File: config.mk
export PLATFORM = asap7
export DESIGN_NAME = membridge_arbiter_flat
export DESIGN_NICKNAME = d
export VERILOG_FILES = /design/src/rtl/membridge_arbiter_if.sv /design/src/rtl/membridge_arbiter.sv /design/src/flat_wrapper.sv
export SDC_FILE = /design/constraint.sdc
export NUM_CORES = 1
export LEC_CHECK = 0
export BUFFER_PORTS_ARGS = -buffer_cell BUFx2_ASAP7_75t_R
export CORE_ASPECT_RATIO = 0.8
export CORE_MARGIN = 3
export CORE_UTILIZATION = 43
export CORNER = WC
export DETAILED_ROUTE_END_ITERATION = 7
export PLACE_DENSITY = 0.64
export REMOVE_ABC_BUFFERS = 1
export SLEW_MARGIN = 20
export SYNTH_ARGS = -nofsm -noshare
export SYNTH_HDL_FRONTEND = slang
export SYNTH_SLANG_ARGS = --single-unit
File: constraint.sdc
# times in ps, capacitances in fF
create_clock -name clk -period 475 [get_ports clk]
set_clock_uncertainty 15 [all_clocks]
set_input_delay 71.25 -clock clk [delete_from_list [all_inputs] [get_ports clk]]
set_output_delay 71.25 -clock clk [all_outputs]
set_load 1 [all_outputs]
File: src/rtl/membridge_arbiter_if.sv
// Request/grant and bridge-control bundle between the two requesters, the
// arbiter and the memory bridge drivers.
interface membridge_arbiter_if;
    logic cpu_req;
    logic cpu_write;
    logic cpu_gnt;
    logic dma_req;
    logic dma_write;
    logic dma_gnt;
    logic MemBridge_Assert;
    logic MemBridge_Direction;
    logic bridge_busy;
    logic owner;

    // Arbiter side
    modport slave (
        input  cpu_req, cpu_write, dma_req, dma_write,
        output cpu_gnt, dma_gnt, MemBridge_Assert, MemBridge_Direction,
               bridge_busy, owner
    );

    // Requester / observer side
    modport master (
        output cpu_req, cpu_write, dma_req, dma_write,
        input  cpu_gnt, dma_gnt, MemBridge_Assert, MemBridge_Direction,
               bridge_busy, owner
    );
endinterface

File: src/rtl/membridge_arbiter.sv
// Sequencer/arbiter for the main-bus <-> memory-data bridge.
// Shares the bridge between the CPU memory stage and the DMA engine, holds
// each access for ACCESS_CYCLES cycles, pulses the winner's gnt in the last
// Assert cycle and lets DMA win after DMA_MAX_WAIT consecutive CPU transfers.
// Optional feature: define MEMBRIDGE_TURNAROUND_EN to insert a one-cycle
// TURN state (Assert low) on every direction change.
module membridge_arbiter #(
    parameter int unsigned ACCESS_CYCLES = 1,
    parameter int unsigned DMA_MAX_WAIT  = 4
) (
    input  logic               clk,
    input  logic               reset,
    membridge_arbiter_if.slave bus
);

    localparam int unsigned     CntW     = 4;
    localparam logic [CntW-1:0] LastBeat = CntW'(ACCESS_CYCLES - 1);
    localparam logic [CntW-1:0] MaxWait  = CntW'(DMA_MAX_WAIT);
`ifdef MEMBRIDGE_TURNAROUND_EN
    localparam bit TurnEn = 1'b1;
`else
    localparam bit TurnEn = 1'b0;
`endif

    typedef enum logic [1:0] {
        IDLE = 2'd0,
        TURN = 2'd1,
        XFER = 2'd2
    } state_t;

    state_t          state;
    state_t          stateNext;
    logic [CntW-1:0] beatCnt;
    logic [CntW-1:0] beatNext;
    logic [CntW-1:0] starveCnt;
    logic            cpuReqQ;
    logic            dmaReqQ;
    logic            ownerQ;
    logic            ownerNext;
    logic            dirQ;
    logic            dirNext;
    logic            assertQ;
    logic            assertNext;
    logic            cpuGntQ;
    logic            cpuGntNext;
    logic            dmaGntQ;
    logic            dmaGntNext;
    logic            busyQ;
    logic            busyNext;
    logic            cpuCand;
    logic            dmaCand;
    logic            arbNow;
    logic            winDma;
    logic            winWrite;

    // Requests seen by arbitration: registered copies in IDLE (launch latency), live at a transfer's end
    assign cpuCand  = (state == IDLE) ? cpuReqQ : bus.cpu_req;
    assign dmaCand  = (state == IDLE) ? dmaReqQ : bus.dma_req;
    assign arbNow   = (state == IDLE) || ((state == XFER) && (beatCnt == LastBeat));
    assign winDma   = !cpuCand || (dmaCand && (starveCnt == MaxWait));
    assign winWrite = winDma ? bus.dma_write : bus.cpu_write;

    // State register, latched transfer attributes, starvation counter and output registers
    always_ff @(posedge clk) begin
        if (reset) begin
            state     <= IDLE;
            beatCnt   <= '0;
            starveCnt <= '0;
            cpuReqQ   <= 1'b0;
            dmaReqQ   <= 1'b0;
            ownerQ    <= 1'b0;
            dirQ      <= 1'b0;
            assertQ   <= 1'b0;
            cpuGntQ   <= 1'b0;
            dmaGntQ   <= 1'b0;
            busyQ     <= 1'b0;
        end else begin
            state   <= stateNext;
            beatCnt <= beatNext;
            cpuReqQ <= bus.cpu_req;
            dmaReqQ <= bus.dma_req;
            ownerQ  <= ownerNext;
            dirQ    <= dirNext;
            assertQ <= assertNext;
            cpuGntQ <= cpuGntNext;
            dmaGntQ <= dmaGntNext;
            busyQ   <= busyNext;
            if (!bus.dma_req || dmaGntNext) begin
                starveCnt <= '0;
            end else if (cpuGntNext && (starveCnt < MaxWait)) begin
                starveCnt <= starveCnt + CntW'(1);
            end
        end
    end

    // Next-state: beat counting, then arbitration in IDLE and in the final beat
    always_comb begin
        stateNext = state;
        beatNext  = beatCnt;
        ownerNext = ownerQ;
        dirNext   = dirQ;
        case (state)
            TURN: begin
                stateNext = XFER;
                beatNext  = '0;
            end
            XFER: begin
                if (beatCnt != LastBeat) begin
                    beatNext = beatCnt + CntW'(1);
                end
            end
            default: begin
            end
        endcase
        if (arbNow) begin
            if (cpuCand || dmaCand) begin
                ownerNext = winDma;
                dirNext   = winWrite;
                beatNext  = '0;
                stateNext = (TurnEn && (winWrite != dirQ)) ? TURN : XFER;
            end else begin
                stateNext = IDLE;
            end
        end
    end

    // Output decode from the next state so the registered outputs line up with the state
    always_comb begin
        assertNext = (stateNext == XFER);
        busyNext   = (stateNext != IDLE);
        cpuGntNext = (stateNext == XFER) && (beatNext == LastBeat) && !ownerNext;
        dmaGntNext = (stateNext == XFER) && (beatNext == LastBeat) && ownerNext;
    end

    assign bus.MemBridge_Assert    = assertQ;
    assign bus.MemBridge_Direction = dirQ;
    assign bus.cpu_gnt             = cpuGntQ;
    assign bus.dma_gnt             = dmaGntQ;
    assign bus.bridge_busy         = busyQ;
    assign bus.owner               = ownerQ;

endmodule
File: src/flat_wrapper.sv
// flat-port wrapper written by rule: the top's interface ports become plain ports
module membridge_arbiter_flat 
#(
    parameter int unsigned ACCESS_CYCLES = 1,
    parameter int unsigned DMA_MAX_WAIT  = 4
)
  (clk, reset, bus_cpu_req, bus_cpu_write, bus_dma_req, bus_dma_write, bus_cpu_gnt, bus_dma_gnt, bus_MemBridge_Assert, bus_MemBridge_Direction, bus_bridge_busy, bus_owner);
  membridge_arbiter_if bus_i ();
  input  logic clk;
  input  logic reset;
  input wire logic [$bits(bus_i.cpu_req)-1:0] bus_cpu_req;
  input wire logic [$bits(bus_i.cpu_write)-1:0] bus_cpu_write;
  input wire logic [$bits(bus_i.dma_req)-1:0] bus_dma_req;
  input wire logic [$bits(bus_i.dma_write)-1:0] bus_dma_write;
  output wire logic [$bits(bus_i.cpu_gnt)-1:0] bus_cpu_gnt;
  output wire logic [$bits(bus_i.dma_gnt)-1:0] bus_dma_gnt;
  output wire logic [$bits(bus_i.MemBridge_Assert)-1:0] bus_MemBridge_Assert;
  output wire logic [$bits(bus_i.MemBridge_Direction)-1:0] bus_MemBridge_Direction;
  output wire logic [$bits(bus_i.bridge_busy)-1:0] bus_bridge_busy;
  output wire logic [$bits(bus_i.owner)-1:0] bus_owner;
  assign bus_i.cpu_req = bus_cpu_req;
  assign bus_i.cpu_write = bus_cpu_write;
  assign bus_i.dma_req = bus_dma_req;
  assign bus_i.dma_write = bus_dma_write;
  assign bus_cpu_gnt = bus_i.cpu_gnt;
  assign bus_dma_gnt = bus_i.dma_gnt;
  assign bus_MemBridge_Assert = bus_i.MemBridge_Assert;
  assign bus_MemBridge_Direction = bus_i.MemBridge_Direction;
  assign bus_bridge_busy = bus_i.bridge_busy;
  assign bus_owner = bus_i.owner;
  membridge_arbiter #(.ACCESS_CYCLES(ACCESS_CYCLES), .DMA_MAX_WAIT(DMA_MAX_WAIT)) u_core (.clk(clk), .reset(reset), .bus(bus_i));
endmodule
---- Word level (Yosys, flattened, before mapping) ----
Index checks and enable logic that the tools add are counted.
word-level totals
  bits in registers ....................... 18
  input bits .............................. 6
  output and inout bits ................... 6
  word-level logic and storage cells ...... 50
cells by class
  mux-type cells .......................... 12
  equal/unequal tests ..................... 4
  magnitude comparators ................... 1
  reductions and logical operators ........ 20
  $add $sub $neg .......................... 2
operators by type and width
  operator                                                    number
  2-to-1 mux 4 bit                                            3
  adder 4 x 1 -> 4 bit, second input constant                 2
  zero test 4 bit                                             2
  case mux 4 bit (2 select lines)                             1
  logical AND 1 bit                                           6
  2-to-1 mux 2 bit                                            3
  2-to-1 mux 1 bit                                            5
  == test 2 bit, second input constant                        2
  == test 4 x 3 -> 1 bit, second input constant               1
  logical OR 1 bit                                            4
  less-than comparator 4 x 3 -> 1 bit, second input constant  1
  nonzero test 4 bit                                          1
  zero test 1 bit                                             3
  == test 2 x 1 -> 1 bit, second input constant               1
  zero test 2 bit                                             1
  AND reduction 2 bit                                         1
  nonzero test 2 bit                                          1
  OR reduction 2 bit                                          1

---- Longest topological paths before layout ----
Gate-level depths: netlist (run 1).
  word-level depth ........................ 10
  depth in mapped cells ................... 7
  depth with buffers taken out ............ 6

---- Worst setup path before layout (run 1) ----
Ideal clock, no wire load.
  path kind ............................... register to register
  start ................................... register u_core.beatCnt[1]
  end ..................................... register u_core.starveCnt[1]
  clock period less this slack ............ 431.0 ps
  data required time ...................... 430.0 ps
  slack ................................... 44.0 ps
  stages on the path, launching flop included .. 7
  path buffers ............................ 0
  library setup time ...................... 30.0 ps
  arrival ................................. 386.0 ps
  cells stage by stage .................... DFFHQNx1 AND4x2 OA21x2 AOI221x1 OR4x1 AO21x1 AOI21x1
between the ends
  longest elaborated chain between the ends .. 10
  elaborated cells between the ends (all ways) .. 20
  those cells by class .................... add/sub: 1; eq/ne: 1; mux: 6; reduce/logical: 12
RTL lines
  what                                                        RTL line                                            text
  from (decl)                                                 membridge_arbiter.sv:33                             logic [CntW-1:0] beatCnt;
  from (signal assigned)                                      membridge_arbiter.sv:79                             beatCnt <= beatNext;
  adder 4 x 1 -> 4 bit or nonzero test 4 bit (tied branches)  membridge_arbiter.sv:109, membridge_arbiter.sv:108
  2-to-1 mux 4 bit                                            membridge_arbiter.sv:108                            if (beatCnt != LastBeat) begin
  case mux 4 bit (2 select lines)                             membridge_arbiter.sv:102                            case (state)
  2-to-1 mux 4 bit                                            membridge_arbiter.sv:116                            if (cpuCand || dmaCand) begin
  2-to-1 mux 4 bit                                            membridge_arbiter.sv:115                            if (arbNow) begin
  zero test 4 bit                                             membridge_arbiter.sv:131, membridge_arbiter.sv:132
  logical AND 1 bit                                           membridge_arbiter.sv:131, membridge_arbiter.sv:132
  logical AND 1 bit                                           membridge_arbiter.sv:132                            dmaGntNext = (stateNext == XFER) && (beatNext == LastBeat) && ownerNext;
  logical OR 1 bit                                            membridge_arbiter.sv:88                             if (!bus.dma_req || dmaGntNext) begin
  OR reduction 2 bit (no line)                                n/a
  to (signal assigned)                                        membridge_arbiter.sv:91                             starveCnt <= starveCnt + CntW'(1);
  to (decl)                                                   membridge_arbiter.sv:35                             logic [CntW-1:0] starveCnt;
Parallel ways exist; a longest one is shown, timed or not.
A chain may end at the register's enable or synchronous reset.

---- Final worst setup path (run 1) ----
  start ................................... register u_core.state[0]
  end ..................................... register u_core.starveCnt[2]
between the ends
  longest elaborated chain between the ends .. 10
  elaborated cells between the ends (all ways) .. 28
  those cells by class .................... eq/ne: 3; mux: 10; reduce/logical: 15
RTL lines
  what                                                                                      RTL line                 text
  from (decl)                                                                               membridge_arbiter.sv:31  state_t state;
  from (signal assigned)                                                                    membridge_arbiter.sv:78  state <= stateNext;
  parallel branches: the longest is 10 deep, another holds case mux 4 bit (2 select lines)  n/a
Parallel ways; which one is timed is not known.

==> flow_summary.json, run 1 <==
{
  "run_status": "finished clean",
  "area_growth_pct": 16.96,
  "clk_pin_slew_ps": 44,
  "drcViolationCount": 0,
  "post_cts.resized_instances": 0,
  "worstPathRequired_ps": 502,
  "global_route_wire_length_before_repair_um": 404,
  "tritoncts": "done",
  "drt_iter0_drc": 15,
  "worst_slew_margin_rel": 0.6220,
  "clock_sink_count": 17,
  "critical_path.cell_chain": "NAND2x1 > NAND2x1 > AO21x1 > AO32x1 > AO21x1 > AOI21x1",
  "die_h_um": 10.98,
  "core-area_um2": 28.26,
  "vdd_ir_drop_max_v": 0.001139,
  "power_density_nw_per_um2": 4199,
  "cap_violations": 0,
  "post-cts-setup-buffer-count": 0,
  "route.detailed.vias_per_inst": 6.000,
  "post_cts_hold_buffer_count": 0,
  "drt-total-wl_um": 248,
  "postSynthAreaPerCell_um2": 0.1211,
  "buffer_ports.inserted": 11,
  "hold_violations": 0,
  "worstSetupStartpointType": "flip-flop",
  "power.switching_fraction": 0.2632,
  "cp_max_fo": 9,
  "gp_congestion": 0.4777,
  "fin_tns_setup_ps": 0,
  "maxClockFrequency_mhz": 2259,
  "critical_path.slowest_cell": "DFFHQNx1",
  "antenna-diode-count": 0,
  "root_buffer": "BUFx2",
  "max_stage_delay_ps": 126,
  "floorplan.rows": 17,
  "maximum_level_of_the_cts_h_tree": 1,
  "setup_viol_count_final": 0,
  "rsz0062_at_grt": "false",
  "holdCritPathClass": "primary input to flip-flop",
  "detailedPlacementHpwl_um": 207.9,
  "sequentialPowerShare": 0.552,
  "io-pin-count": 12,
  "die_ar_um2": 134.2,
  "power_frac_clock": 0.248,
  "timing_worst_setup_path_type": "flip-flop to flip-flop",
  "cellLeakagePower_uw": 0.1876,
  "track_usage": 0.02315,
  "postSynthRegisterBits": 17,
  "wl_per_cell_um": 1.521,
  "ant_nets": 0,
  "grt_start_max_net_pins": 10,
  "cells_after_synthesis": 110,
  "worstMarginPinSlew_ps": 121.0,
  "starting_density_of_the_core": 0.4716,
  "cts-buffers-inserted": 3,
  "vias": 978,
  "min_period_ps": 442.7,
  "final.period_utilization": 0.9320,
  "synth.yosys.seq_area_share": 0.3720,
  "synthesis.area_um2": 13.33,
  "cts_max_path_buffers": 2,
  "yosysWarningCount": 1,
  "timing.final.max_slew_violations": 0,
  "post_synth_num_cell_types": 26,
  "die_width_um": 12.22,
  "drt_pass_1_iters": 2,
  "design.final.nets": 136,
  "setup.worst_path.end_class": "flip-flop",
  "hold-worst-slack_ps": 23.46,
  "critPathArrivalTime_ps": 470,
  "grt-ovfl-total": 0,
  "grt_pass1_vias": 906,
  "switchingPower_uw": 17.22,
  "p_comb_frac": 0.200,
  "clock_latency_ps": 65,
  "drive_above_1_share": 0.3023,
  "power.internal_uw": 48.03
}
-- placed cells by master, fill, tap and decap left out --
master / count
AO32x1: 3
OAI21x1: 5
AO22x1: 1
OR2x2: 2
XOR2x2: 1
INVx1: 20
BUFx2: 23
AOI221x1: 2
AO221x2: 1
OA211x2: 2
AO21x1: 11
AND3x1: 7
AND4x1: 2
OA21x2: 3
OR4x1: 4
DFFHQNx1: 17
AOI21x1: 4
AND2x2: 5
OR3x1: 4
NOR2x1: 3
OR4x2: 1
NAND2x1: 6
AND4x2: 1
OR5x1: 1
-- worst paths after layout --
kind	from	to	slack, ps	cells after the start
setup / recovery	u_core.state[0]	u_core.starveCnt[2]	32	6
hold reg to reg	u_core.starveCnt[2]	u_core.starveCnt[2]	80	1
hold / removal	reset	u_core.state[0]	23	3
setup reg to reg	u_core.state[0]	u_core.starveCnt[2]	32	6
-- stage by stage --
stage | std cells | utilization | cell area [um2] | power (uW) | setup slack (ps)
final | 163 | 0.5516 | 15.59 | 65.44 | 32.29
after global routing | 163 | 0.5516 | 15.59 | 67.79 | 15.82
after CTS | 163 | 0.5516 | 15.59 | 65.99 | 33.25
after detailed placement | 159 | 0.5413 | 15.29 | 50.66 | 39.41
after global placement | 159 | 0.5413 | 15.29 | 50.66 | 45.00
after floorplan | 106 | - | 12.92 | 46.85 | 14.20
-- power by group through the flow --
stage	clock, uW	combinational (uW)	sequential (uW)
finish	16.2	13.1	36.1
global route	17.6	13.9	36.2
CTS	16.7	13.2	36.1
detailed placement	0	13.2	37.5
global placement	0	13.2	37.5
floorplan	0	9.10	37.7
-- critical path: cells and delay by family, from the launching register on --
kind,cells,cell delay (ps)
AND/OR/NAND/NOR,2,105
flip-flops,1,126
AO/OA/AOI/OAI,4,173
-- registers in the layout (all words and copies together) (netlist names) --
| register | flops |
|---|---|
| u_core.beatCnt | 4 |
| u_core.bus.MemBridge_Assert | 1 |
| u_core.bus.MemBridge_Direction | 1 |
| u_core.bus.cpu_gnt | 1 |
| u_core.bus.dma_gnt | 1 |
| u_core.bus.owner | 1 |
| u_core.cpuReqQ | 1 |
| u_core.dmaReqQ | 1 |
| u_core.starveCnt | 4 |
| u_core.state | 2 |
-- metal layers --
metal / routed length (um) / vias to the layer above / share of wire / GRT usage
M1: - / 420 / - / -
M2: 103 / 487 / 0.42 / 0.05567
M3: 98 / 60 / 0.40 / 0.03455
M4: 38 / 11 / 0.15 / 0.01769
M5: 9 / 0 / 0.036 / 0.006581
M6: 0 / 0 / 0 / 0
M7: 0 / - / 0 / 0
-- kinds of logic (layout without fill, tap and decap cells) --
group,count (synthesis),in the layout,synth area share
AOI/OAI and AO/OA,32,32,0.2702
xor gates and xnor gates,1,1,0.01204
and+or+nand+nor,36,36,0.2495
DFF,17,17,0.3720
buffers and inverters,24,43,0.09628
-- area by class of cell --
class / count / area [um2]
clock buffer: 4 / 0.2916
tap: 34 / 0.9914
fill: 158 / 12.67
timing repair buffer: 19 / 1.385
sequential: 17 / 4.957
inverter: 20 / 0.8748
multi-input combinational: 69 / 7.086
-- cells in the mapped netlist, drive strengths merged --
cell | count | share of area
AND2 | 5 | 0.033
AND3 | 7 | 0.046
AND4 | 3 | 0.024
AO21 | 11 | 0.072
AO22 | 1 | 0.0098
AO221 | 1 | 0.012
AO32 | 3 | 0.026
AOI21 | 4 | 0.035
AOI221 | 2 | 0.031
BUF | 4 | 0.031
DFFHQN | 17 | 0.37
INV | 20 | 0.066
NAND2 | 6 | 0.039
NOR2 | 3 | 0.020
OA21 | 3 | 0.023
OA211 | 2 | 0.018
OAI21 | 5 | 0.044
OR2 | 2 | 0.013
OR3 | 4 | 0.026
OR4 | 5 | 0.039
OR5 | 1 | 0.0088
XOR2 | 1 | 0.012
(Power assumes the default switching activity.)
==> run 2: changes to the inputs <==
--- a/config.mk
+++ b/config.mk
@@ -12,7 +12,6 @@
 export CORNER = WC
 export DETAILED_ROUTE_END_ITERATION = 7
 export PLACE_DENSITY = 0.64
-export REMOVE_ABC_BUFFERS = 1
 export SLEW_MARGIN = 20
 export SYNTH_ARGS = -nofsm -noshare
 export SYNTH_HDL_FRONTEND = slang
==> run 2 against run 1 <==
Net effect:
- hold slack worse by 1.1 ps
- first-iteration DRC count is 80% lower
- via count is 2.9% higher
- clock power hardly changed
- cell area is 0.94% lower
- core utilization is 0.52 points lower
- register-to-register slack worse by 10 ps
- final cell count is 1.2% lower
- fmax is 2.3% lower
- critical endpoint is now u_core.starveCnt[1]
==> flow_summary.json, run 2 (synthesized netlist as in run 1, its figures left out) <==
{
  "run_status": "finished clean",
  "power_density_nw_per_um2": 4226,
  "drt-total-wl_um": 253,
  "worstPathRequired_ps": 503,
  "power.switching_fraction": 0.2652,
  "power_frac_clock": 0.252,
  "hold_path_startpoint": "bus_dma_req",
  "setup.worst_path.end_class": "flip-flop",
  "final.period_utilization": 0.9539,
  "critical_path.cell_chain": "NAND2x1 > AOI21x1 > AOI221x1 > OR4x1 > AO21x1 > AOI21x1",
  "rsz0062_at_grt": "false",
  "post-place-ws_ps": 31.29,
  "fin_total_pwr_uw": 65.24,
  "starting_density_of_the_core": 0.4716,
  "worst-path-stages": 6,
  "cap_violations": 0,
  "die_ar_um2": 134.2,
  "grt-ovfl-total": 0,
  "switchingPower_uw": 17.30,
  "p_comb_frac": 0.192,
  "cp_max_fo": 8,
  "area_growth_pct": 15.87,
  "maximum_level_of_the_cts_h_tree": 1,
  "io-pin-count": 12,
  "timing.final.ws_setup_ps": 21.89,
  "r2r_start": "u_core.state[1]",
  "fin_tns_setup_ps": 0,
  "mostFrequentLayoutCell": "BUFx2",
  "post_cts_hold_buffer_count": 0,
  "final_util": 0.5464,
  "track_usage": 0.02320,
  "vias": 1006,
  "seqCellArea_um2": 4.957,
  "setup.reg_to_reg.worst_slack_ps": 22,
  "holdCritPathClass": "primary input to flip-flop",
  "vdd_ir_drop_max_v": 0.0009467,
  "timing.rr.end": "u_core.starveCnt[1]",
  "antenna-diode-count": 0,
  "floorplan.rows": 17,
  "cellLeakagePower_uw": 0.1857,
  "layout.filler_cells": 147,
  "cts-buffers-inserted": 3,
  "whs_endpoint": "u_core.dmaReqQ",
  "buffer_ports.inserted": 11,
  "design.final.nets": 134,
  "clock_sink_count": 17,
  "tritoncts": "done",
  "sequentialPowerShare": 0.556,
  "critPathArrivalTime_ps": 482,
  "biggestRegsByFlops": "u_core.beatCnt (4), u_core.starveCnt (4), u_core.state (2)",
  "die_h_um": 10.98,
  "timing_worst_setup_path_type": "flip-flop to flip-flop",
  "mappedNetlistNets": 116,
  "hold_violations": 0,
  "post-cts-setup-buffer-count": 0,
  "worstMarginPinSlew_ps": 114.0,
  "multi_input_area_um2": 7.086,
  "min_period_ps": 453.1,
  "worst_slew_margin_rel": 0.6437,
  "hold_path_depth": 2,
  "critical_path.slowest_cell": "DFFHQNx1",
  "most-common-layout-cells": "BUFx2 (21), INVx1 (20), DFFHQNx1 (17)",
  "max_stage_delay_ps": 121,
  "cp_top_family": "compound AO/OA/AOI/OAI gates",
  "root_buffer": "BUFx2",
  "clk_pin_slew_ps": 44,
  "path_buf_inv": 0,
  "rr_worst_depth": 6,
  "detailedPlacementHpwl_um": 209,
  "cp_common_cell": "AOI21x1",
  "drcViolationCount": 0,
  "worstSetupStartpointType": "flip-flop",
  "ant_nets": 0,
  "post_cts.resized_instances": 0,
  "drt_pass_1_iters": 2,
  "drt_iter0_drc": 3,
  "die_width_um": 12.22,
  "cts_max_path_buffers": 2,
  "setup_viol_count_final": 0,
  "drive_above_1_share": 0.2913,
  "clock_latency_ps": 65,
  "timing.final.max_slew_violations": 0,
  "global_route_wire_length_before_repair_um": 412,
  "core-area_um2": 28.26,
  "power.internal_uw": 47.75,
  "maxClockFrequency_mhz": 2207,
  "route.detailed.vias_per_inst": 6.248,
  "wl_per_cell_um": 1.571,
  "gp_congestion": 0.4652,
  "grt_pass1_vias": 867,
  "grt_start_max_net_pins": 11
}
## run 2: cell count changes in the layout (fill, tap and decap cells not counted), sizes merged
cell	delta
BUF	-2
## run 2: power groups by stage
stage	Sequential, uW	Combinational (uW)	Clock [uW]
after detailed placement	37.7	12.7	0
after global placement	37.6	12.6	0
after floorplan	37.4	10.0	0
final	36.3	12.6	16.4
after global routing	36.4	13.4	17.6
after CTS	36.3	12.7	16.7
## run 2: routing by layer
metal  up-vias  wire length (um)  global-route usage
M7           -                 0                   0
M6           0                 0                   0
M5           0                 3            0.002692
M4           6                30             0.01651
M3          42               109             0.03901
M2         542               110             0.05513
M1         416                 -                   -
## run 2: worst max-delay path by stage
stage                                 start                  end  slack [ps]
after floorplan           u_core.beatCnt[1]  u_core.starveCnt[1]          44
after global placement      u_core.state[1]  u_core.starveCnt[1]          38
after detailed placement    u_core.state[1]  u_core.starveCnt[1]          31
after CTS                   u_core.state[1]  u_core.starveCnt[1]          22
after global routing        u_core.state[1]  u_core.starveCnt[1]           5
final                       u_core.state[1]  u_core.starveCnt[1]          22
## run 2: through the flow
stage	instance area, um2	hold WS, ps	std cells
after global routing	15.44	19.95	161
after CTS	15.44	21.18	161
after floorplan	13.33	66.41	110
after global placement	15.15	73.23	157
after detailed placement	15.15	74.07	157
final	15.44	22.39	161
## run 2: area by class of cell
cell class / instances / share of cell area
well taps: 34 / 0.06421
repair buffers: 17 / 0.08026
multi-input cells: 69 / 0.4589
clock buffers: 4 / 0.01889
inverters: 20 / 0.05666
flip-flops and latches: 17 / 0.3211
## run 2: worst register-to-register path, delay by kind of cell (launching register included)
family           cells  stage delay [ps]
AO/OA/AOI/OAI        4              174
AND/OR/NAND/NOR      2              123
flip-flops           1              121
==> run 3: changes to the inputs <==
--- a/config.mk
+++ b/config.mk
@@ -11,7 +11,7 @@
 export CORE_UTILIZATION = 43
 export CORNER = WC
 export DETAILED_ROUTE_END_ITERATION = 7
-export PLACE_DENSITY = 0.64
+export PLACE_DENSITY = 0.65
 export SLEW_MARGIN = 20
 export SYNTH_ARGS = -nofsm -noshare
 export SYNTH_HDL_FRONTEND = slang
==> run 3 against run 2 <==
Net effect:
- largest power group unchanged
- combinational power barely moved
- final cell count grew 0.62%
- critical path type unchanged
- routed wire length down 7.5%
- critical path depth rose by 1
- non-clock buffer count grew 1
==> flow_summary.json, run 3 (synthesized netlist as in run 1, its figures left out) <==
{
  "ant_nets": 0,
  "die_h_um": 10.98,
  "drt_iter0_drc": 19,
  "detailroute.wirelength.m4_um": 30,
  "floorplan.rows": 17,
  "cellLeakagePower_uw": 0.1861,
  "setup.reg_to_reg.worst_slack_ps": 40,
  "buffer_ports.inserted": 11,
  "fin_total_pwr_uw": 64.93,
  "maxClockFrequency_mhz": 2296,
  "io-pin-count": 12,
  "drive_above_1_share": 0.2969,
  "tritoncts": "done",
  "hold-worst-slack_ps": 22.99,
  "detailedPlacementHpwl_um": 199.6,
  "track_usage": 0.02138,
  "post_layout_nonfiller_instances": 162,
  "timing.final.ws_setup_ps": 39.50,
  "timing.final.max_slew_violations": 0,
  "drt-m2-wl_um": 100,
  "final.period_utilization": 0.9168,
  "cts-buffers-inserted": 3,
  "hold_violations": 0,
  "worstMarginPinSlew_ps": 97.57,
  "vias": 992,
  "maximum_level_of_the_cts_h_tree": 1,
  "drt_pass_1_iters": 2,
  "cts_max_path_buffers": 2,
  "route.detailed.vias_per_inst": 6.123,
  "clock_sink_count": 17,
  "post_cts_hold_buffer_count": 0,
  "drcViolationCount": 0,
  "cap_violations": 0,
  "grt_pass1_vias": 863,
  "drt-total-wl_um": 234,
  "design.final.nets": 135,
  "power_density_nw_per_um2": 4186,
  "layout.filler_cells": 153,
  "worstPathRequired_ps": 502,
  "die_ar_um2": 134.2,
  "setup_viol_count_final": 0,
  "grt_start_max_net_pins": 14,
  "mostFrequentLayoutCell": "BUFx2",
  "vdd_ir_drop_max_v": 0.001001,
  "worstSetupStartpointType": "flip-flop",
  "timing_worst_setup_path_type": "flip-flop to flip-flop",
  "top_layer_used": "M5",
  "clock_latency_ps": 64,
  "most-common-layout-cells": "BUFx2 (22), INVx1 (20), DFFHQNx1 (17)",
  "fin_tns_setup_ps": 0,
  "post-place-ws_ps": 46.98,
  "die_width_um": 12.22,
  "post-cts-setup-buffer-count": 0,
  "m3WireLength_um": 95,
  "critPathArrivalTime_ps": 462,
  "area_growth_pct": 16.41,
  "post_cts.resized_instances": 0,
  "setup.worst_path.end_class": "flip-flop",
  "worst_slew_margin_rel": 0.6951,
  "core-area_um2": 28.26,
  "dp.cells": 158,
  "global_route_wire_length_before_repair_um": 377,
  "wl_per_cell_um": 1.444,
  "mappedNetlistNets": 116,
  "cp_max_fo": 13,
  "root_buffer": "BUFx2",
  "rsz0062_at_grt": "false",
  "min_period_ps": 435.5,
  "starting_density_of_the_core": 0.4716,
  "clk_pin_slew_ps": 42,
  "antenna-diode-count": 0,
  "biggestRegsByFlops": "u_core.beatCnt (4), u_core.starveCnt (4), u_core.state (2)",
  "run_status": "finished clean",
  "grt-ovfl-total": 0,
  "gp_congestion": 0.4742,
  "holdCritPathClass": "primary input to flip-flop"
}
## run 3: report_power, final
| group | switching, uW | total [uW] | internal, uW |
|---|---|---|---|
| logic | 6.45 | 12.8 | 6.21 |
| clock network | 9.20 | 15.9 | 6.65 |
| registers | 1.07 | 36.3 | 35.2 |
| total | 16.7 | 64.9 | 48.0 |
## run 3: final cells by class
type,instances,area [um2],area share
multi-input cells,69,7.086,0.4568
flip-flops and latches,17,4.957,0.3195
repair buffers,18,1.312,0.08459
well taps,34,0.9914,0.06391
inverters,20,0.8748,0.05639
clock buffers,4,0.2916,0.01880
## run 3: routing by layer
metal / GRT usage / vias up
M7: 0 / -
M6: 0 / 0
M5: 0.006581 / 0
M4: 0.01592 / 10
M3: 0.03255 / 61
M2: 0.05059 / 503
M1: - / 418
## run 3: per-stage QoR
stage	area (um2)	utilization
3_3_place_gp	15.22	0.5387
6_report	15.51	0.5490
3_5_place_dp	15.22	0.5387
5_1_grt	15.51	0.5490
2_1_floorplan	13.33	-
4_1_cts	15.51	0.5490
## run 3: final timing paths
check / from / to / depth (start not counted)
setup reg to reg: u_core.state[0] / u_core.starveCnt[1] / 7
hold reg to reg: u_core.starveCnt[2] / u_core.starveCnt[2] / 1
hold / removal: reset / u_core.bus.cpu_gnt / 3
setup / recovery: u_core.state[0] / u_core.starveCnt[1] / 7
## run 3: worst max-delay path: stages (launching register included)
cell	delay, ps
DFFHQNx1	95
BUFx2	63
INVx1	44
AND2x2	41
AOI221x1	33
OR4x1	66
AO21x1	37
AOI21x1	18
